**src/rtl/memory_responder_pkg.sv**
```systemverilog
// Shared types and constants for the bus-side memory/I/O responder.
package memory_responder_pkg;

  typedef enum logic [1:0] {
    IDLE   = 2'd0,
    ACCESS = 2'd1,
    DONE   = 2'd2
  } state_t;

  // Control-unit strobes are active low
  localparam logic STROBE_ACTIVE = 1'b0;

  localparam logic [15:0] IO_BASE_DEFAULT = 16'hFF00;

endpackage

```
**src/rtl/memory_responder_wait_state_counter.sv**
```systemverilog
// 4-bit load/decrement wait-state counter; saturates at zero instead of wrapping.
module wait_state_counter (
  input  logic       clk,
  input  logic       reset,
  input  logic       load,
  input  logic [3:0] load_val,
  input  logic       dec,
  output logic       zero
);

  logic [3:0] count;

  always_ff @(posedge clk) begin
    if (reset)                   count <= 4'd0;
    else if (load)               count <= load_val;
    else if (dec && count != 0)  count <= count - 4'd1;
  end

  assign zero = (count == 4'd0);

endmodule

```
**src/rtl/memory_responder.sv**
```systemverilog
// Latches a strobed bus address, runs a fixed-wait memory or I/O access and
// signals completion with ready; rejected strobes in IDLE pulse bus_err.
module memory_responder
  import memory_responder_pkg::*;
#(
  parameter int ADDR_WIDTH  = 16,
  parameter int DATA_WIDTH  = 8,
  parameter int WAIT_STATES = 2,
  parameter logic [ADDR_WIDTH-1:0] IO_BASE = ADDR_WIDTH'(IO_BASE_DEFAULT)
) (
  input  logic                  clk,
  input  logic                  reset,
  input  logic [ADDR_WIDTH-1:0] addr_in,
  input  logic                  addr_valid,
  input  logic [DATA_WIDTH-1:0] data_in,
  input  logic                  read,
  input  logic                  write,
  output logic [DATA_WIDTH-1:0] data_out,
  output logic                  data_en,
  output logic                  ready,
  output logic                  bus_err,
  output logic [ADDR_WIDTH-1:0] mem_addr,
  output logic [DATA_WIDTH-1:0] mem_wdata,
  input  logic [DATA_WIDTH-1:0] mem_rdata,
  input  logic [DATA_WIDTH-1:0] io_rdata,
  output logic                  mem_re,
  output logic                  mem_we,
  output logic                  io_re,
  output logic                  io_we
);

  state_t state, next_state;
  logic   rd_act, wr_act, accept, reject, finish, cnt_zero;
  logic   is_read, is_io;

  assign rd_act = (read  == STROBE_ACTIVE);
  assign wr_act = (write == STROBE_ACTIVE);
  assign accept = (state == IDLE) && (rd_act ^ wr_act) && addr_valid;
  assign reject = (state == IDLE) && (rd_act | wr_act) && !accept;
  assign finish = (state == ACCESS) && cnt_zero;

  wait_state_counter u_wait (
    .clk      (clk),
    .reset    (reset),
    .load     (accept),
    .load_val (4'(WAIT_STATES)),
    .dec      (state == ACCESS),
    .zero     (cnt_zero)
  );

  always_ff @(posedge clk) begin
    if (reset) state <= IDLE;
    else       state <= next_state;
  end

  always_comb begin
    next_state = state;
    case (state)
      IDLE:    if (accept)             next_state = ACCESS;
      ACCESS:  if (cnt_zero)           next_state = DONE;
      DONE:    if (!rd_act && !wr_act) next_state = IDLE;
      default:                         next_state = IDLE;
    endcase
  end

  // Outputs decode only registered state so strobe glitches never reach them
  always_comb begin
    mem_re  = 1'b0;
    mem_we  = 1'b0;
    io_re   = 1'b0;
    io_we   = 1'b0;
    ready   = 1'b0;
    data_en = 1'b0;
    case (state)
      ACCESS: begin
        mem_re = is_read  && !is_io;
        mem_we = !is_read && !is_io;
        io_re  = is_read  &&  is_io;
        io_we  = !is_read &&  is_io;
      end
      DONE: begin
        ready   = 1'b1;
        data_en = is_read;
      end
      default: ;
    endcase
  end

  always_ff @(posedge clk) begin
    if (reset) begin
      mem_addr  <= '0;
      mem_wdata <= '0;
      data_out  <= '0;
      is_read   <= 1'b0;
      is_io     <= 1'b0;
      bus_err   <= 1'b0;
    end else begin
      bus_err <= reject;
      if (accept) begin
        mem_addr  <= addr_in;
        mem_wdata <= data_in;
        is_read   <= rd_act;
        is_io     <= (addr_in >= IO_BASE);
      end
      if (finish && is_read)
        data_out <= is_io ? io_rdata : mem_rdata;
    end
  end

endmodule

```
**config.mk**
```make
export PLATFORM = asap7
export DESIGN_NAME = memory_responder
export DESIGN_NICKNAME = d
export VERILOG_FILES = /design/src/rtl/memory_responder_pkg.sv /design/src/rtl/memory_responder_wait_state_counter.sv /design/src/rtl/memory_responder.sv
export SDC_FILE = /design/constraint.sdc
export NUM_CORES = 1
export LEC_CHECK = 0
export BUFFER_PORTS_ARGS = -buffer_cell BUFx2_ASAP7_75t_R
export CORE_MARGIN = 1
export CORE_UTILIZATION = 37
export CORNER = BC
export DETAILED_ROUTE_END_ITERATION = 8
export PLACE_DENSITY = 0.61
export SLEW_MARGIN = 20
export SYNTH_ARGS = -nofsm -noshare
export SYNTH_HDL_FRONTEND = slang
export SYNTH_SLANG_ARGS = --single-unit
```
**constraint.sdc**
```tcl
# times in ps, capacitances in fF
create_clock -name clk -period 385 [get_ports clk]
set_input_delay 38.5 -clock clk [delete_from_list [all_inputs] [get_ports clk]]
set_output_delay 38.5 -clock clk [all_outputs]
set_load 2 [all_outputs]
```
# Word-level counts from Yosys, hierarchy flattened

Cells that the tools add are included.

Equality and inequality tests: 5
Magnitude comparators: 1
Reductions and logical operators: 21
Bitwise logic cells: 4
Mux-type cells: 13
Add/subtract/negate cells: 1

Operators with widths:

| kind                 | count |
|---|---|
| $ge 16x16->1 const B | 1 |
| $logic_and 1x1->1    | 12 |
| $mux 2               | 5 |
| $mux 8               | 1 |
| $mux 1               | 6 |
| $ne 2x2->1 const B   | 3 |
| $pmux 2 s3           | 1 |
| $logic_not 4->1      | 1 |
| $reduce_bool 4->1    | 1 |
| $sub 4x1->4 const B  | 1 |
| $logic_not 1->1      | 3 |
| $reduce_and 3->1     | 1 |
| $eq 2x1->1 const B   | 1 |
| $eq 2x2->1 const B   | 1 |
| $logic_not 2->1      | 1 |
| $not 1->1            | 2 |
| $reduce_bool 2->1    | 1 |
| $reduce_or 2->1      | 1 |
| $or 1x1->1           | 1 |
| $xor 1x1->1          | 1 |

Word-level logic and storage cells: 54
Register bits after elaboration: 41
Output and inout bits: 39
Input bits: 45

# Depth between registers and ports, before layout

Depth after elaboration: 6
Mapped depth: 6
Depth with buffers taken out: 4

# Modules after synthesis

Synthesis repeated with hierarchy kept, for this count alone.

Cell total of the unflattened synthesis: 224
Area total of the unflattened synthesis: 27.498 µm²

Modules (own cells, without submodules):

| module             | cells an instance | instances | sequential area each (µm²) | area an instance (µm²) |
|---|---|---|---|---|
| memory_responder   | 198               | 1         | 10.789                     | 24.101 |
| wait_state_counter | 26                | 1         | 1.166                      | 3.397 |

# Worst setup path before layout

OpenSTA, ideal clock, no wires.

Path kind: register -> register
Start: register state[1]
End: register data_out[6]
Data arrival time: 153.1 ps
Data required time: 369.8 ps
Stages on the path, launching flop included: 7
Path buffers: 2
Setup slack: 216.7 ps
Clock period less this slack: 168.3 ps
Setup time: 15.2 ps
Cell sequence: DFFHQNx1 > INVx2 > OR5x1 > BUFx6f > BUFx6f > NAND2x1 > OA211x2

Word-level cells in the longest chain between the ends: 3

Ends and longest elaborated chain:

| what                   | RTL line                | source |
|---|---|---|
| from (decl)            | memory_responder.sv:32  | `state_t state, next_state;` |
| from (signal assigned) | memory_responder.sv:53  | `else state <= next_state;` |
| $eq 2x1->1             | memory_responder.sv:40  | `assign finish = (state == ACCESS) && cnt_zero;` |
| $logic_and 1x1->1      | memory_responder.sv:40  |  |
| $logic_and 1x1->1      | memory_responder.sv:105 | `if (finish && is_read)` |
| to (signal assigned)   | memory_responder.sv:106 | `data_out <= is_io ? io_rdata : mem_rdata;` |
| to (decl)              | memory_responder.sv:18  | `output logic [DATA_WIDTH-1:0] data_out,` |

No other way between the ends.
A chain may end at the register's enable or synchronous reset.

# Final worst setup path

Start: register state[0]
End: register u_wait.count[1]

Word-level cells in the longest chain between the ends: 4
Elaborated cells on any way between the ends: 7
Classes of those cells: eq/ne: 1; mux: 1; reduce/logical: 5

Ends and longest elaborated chain:

| what                                               | RTL line                                  | source |
|---|---|---|
| $logic_not 2->1                                    | memory_responder.sv:38                    | `assign accept = (state == IDLE) && (rd_act ^ wr_act) && addr_valid;` |
| $logic_and 1x1->1 (2 in a row)                     | memory_responder.sv:38                    |  |
| $mux 2 / $reduce_bool 2->1 (equally long branches) | -                                         |  |
| to (signal assigned)                               | memory_responder_wait_state_counter.sv:15 | `else if (load) count <= load_val;` |
| to (signal assigned)                               | memory_responder_wait_state_counter.sv:16 | `else if (dec && count != 0) count <= count - 4'd1;` |
| to (decl)                                          | memory_responder_wait_state_counter.sv:11 | `logic [3:0] count;` |

Parallel ways exist; a longest one is shown, timed or not.

==> reports/qor.yml <==
setup_path:
  reg2reg_from: "state[0]$_SDFFE_PP0P_"
  r2r_cells: 5
  r2r-end: "u_wait.count[1]$_SDFFE_PP0P_"
  cp_data_required_time_ps: 419
  endpoint: "u_wait.count[1]$_SDFFE_PP0P_"
  r2r_setup_slack_ps: 140
  cp-startpoint: "state[0]$_SDFFE_PP0P_"
  critPathKind: "reg -> reg"
  worstSetupStartpointType: "register"
  worstPathMaxFanout: 57
  cp.arrival_ps: 279
  endpoint_kind: "register"
place:
  dp_worst_setup_slack_ps: 158.7
  gp_congestion: 0.5219
  io_buffers: 83
  hpwl_um: 387.4
pwr:
  power_density_mw_per_mm2: 11810
  peakVddDrop_mv: 2.207
  power_leakage_nw: 21.13
logic_synthesis:
  synth_ff_type: "DFFHQNx1"
  ys_seq_area_share_pct: 43.64
  syn_inst: 217
  synth.most_common_cell: "INVx1"
  synthTopCellsByCount: "INVx1 (42), DFFHQNx1 (41), NAND2x1 (38)"
  netlist_area_um2: 27.40
  ys.warnings.count: 1
  synth_top_area_share_pct: 43.64
  ys_seq_elements: 41
  synth_cell_types: 23
  synth.avg_cell_area_um2: 0.1262
  netlist_top_cells_area: "DFFHQNx1 (44%), OA211x2 (15%), NAND2x1 (12%)"
  synth_top_cell_by_area: "DFFHQNx1"
  syn_nets: 262
  async_reset_ff_share_pct: 0
floorplanning:
  io_pins: 84
  die_h_um: 10.60
  coreArea_um2: 71.41
  row_count: 31
  dieArea_um2: 112.4
  dieWidth_um: 10.60
  start_util_pct: 38.36
worst_hold_path:
  hold_path_class: "in -> reg"
  hold_path.startpoint: "reset"
drt:
  drcViolationCount: 0
  wl_per_cell_um: 1.487
  ant_nets: 0
  totalWireLength_um: 531
  drt_iter0_drc: 70
  m3_length_um: 226
  routed_via_density: 5.683
  num_vias: 2029
  routedLengthm2_um: 207
  m4_length_um: 60
  dr.pass1.iters: 2
cts:
  root_buffer: "BUFx2"
  clock_sinks: 41
  cts-resized-gates: 0
  cts_setup_buffers: 0
  cts_made_buffers: 5
  cts_tree: "done"
  clockBufferDepth: 2
  clk_latency_ps: 40
  path_clk_slew_ps: 29
  h-tree-depth: 2
  cts_hold_buf: 0
sta:
  timing.fmax_mhz: 4086
  finalHoldViolCount: 0
  worstMarginPinSlew_ps: 160.7
  hold_slack_ps: 7.228
  fin_tns_setup_ps: 0
  post-route-period-util_pct: 63.58
  slew_violations: 0
  grt_setup_unrepaired: "no"
  setup_viol: 0
  worst_clock_skew_ps: 3.701
  max_slew_margin_pct: 49.78
  final.min_clock_period_ps: 244.8
  fin_ws_ps: 140.2
final_layout:
  multi_input_area_um2: 11.98
  nets: 339
  syn_to_final_growth_pct: 27.94
  final-seq-area_um2: 11.96
  layout-drive-gt1-share_pct: 48.14
  diodes: 0
  fillCellCount: 405
grt:
  grt_max_degree: 58
  globalRoute.totalOverflow: 0
  grt_util_all_layers_pct: 5.978
  grt_pass1_wl_um: 871
  grt_pass1_vias: 2063
outcome:
  status: "finished, final reports clean"
job:
  maxCapViolations: 0
-- placed cells by master (no fill, tap or decap), drive strengths merged --
cell type  synthesis  layout
AO21               8       8
AND4               3       3
XNOR2              1       1
NOR2               1       1
AND3               8       8
OR3                3       3
OAI21              1       1
AND5               1       1
INV               43      43
DFFHQN            41      41
BUF               14      92
AO22               1       1
OA211             35      35
XOR2               1       1
OR4                2       2
AND2              11      11
MAJ                1       1
AOI21              2       2
NAND2             38      38
OR5                2       2
-- kinds of logic (layout without fill, tap and decap cells) --
family,Yosys count,in the layout,share of synthesized area (%)
AO/OA/AOI/OAI,47,47,19.21
XOR/XNOR,2,2,1.224
adder cells (fa/ha/maj),1,1,0.4790
buffers and inverters,57,135,12.61
flip-flops,41,41,43.64
AND/OR/NAND/NOR,69,69,22.83
-- critical path: stages, from the launching register on --
cell and delay [ps]:
DFFHQNx1 60, NAND2x1 12, OR3x1 22, BUFx3 34, OA211x2 67, NOR2x2 7
-- routing by layer --
layer | GRT usage [%] | share of wire, % | up-vias
M5 | 2.794 | 6.8 | 0
M4 | 3.084 | 11 | 50
M7 | 0 | 0 | -
M1 | - | - | 859
M2 | 12.66 | 39 | 984
M3 | 10.94 | 43 | 136
M6 | 0 | 0 | 0
-- power breakdown --
group	internal, W	switching, W	total (W)
clock network	0.0000874	0.0000552	0.000143
registers	0.000177	0.0000107	0.000188
logic	0.0000461	0.0000375	0.0000836
total	0.000311	0.000103	0.000414
-- cell type report --
class	count	share of cell area [%]
clock buffer	8	3.619
inverter	43	5.408
multi-input combinational	119	34.19
sequential	41	34.11
timing repair buffer	84	17.51
tap	62	5.158
-- metrics by stage --
step	area, um2	util, %	total power [W]	cells
floorplan	27.40	-	0.0002545	217
global placement	33.78	47.31	0.0002774	349
detailed placement	33.78	47.31	0.0002774	349
CTS	35.05	49.08	0.0004160	357
global route	35.05	49.08	0.0004261	357
finish	35.05	49.08	0.0004140	357
-- registers in the layout, indices dropped and copies added (netlist names) --
register / cells
data_out: 8
mem_wdata: 8
is_read: 1
u_wait.count: 4
is_io: 1
bus_err: 1
state: 2
mem_addr: 16
-- how the worst min path moves through the flow --
stage                                   end  cells past startpoint
3_5_place_dp   u_wait.count[3]$_SDFFE_PP0P_                      2
3_3_place_gp   u_wait.count[3]$_SDFFE_PP0P_                      2
6_report              state[0]$_SDFFE_PP0P_                      2
4_1_cts               state[0]$_SDFFE_PP0P_                      2
2_1_floorplan         state[0]$_SDFFE_PP0P_                      1
5_1_grt               state[0]$_SDFFE_PP0P_                      2
Power figures use the tool's default switching activity.
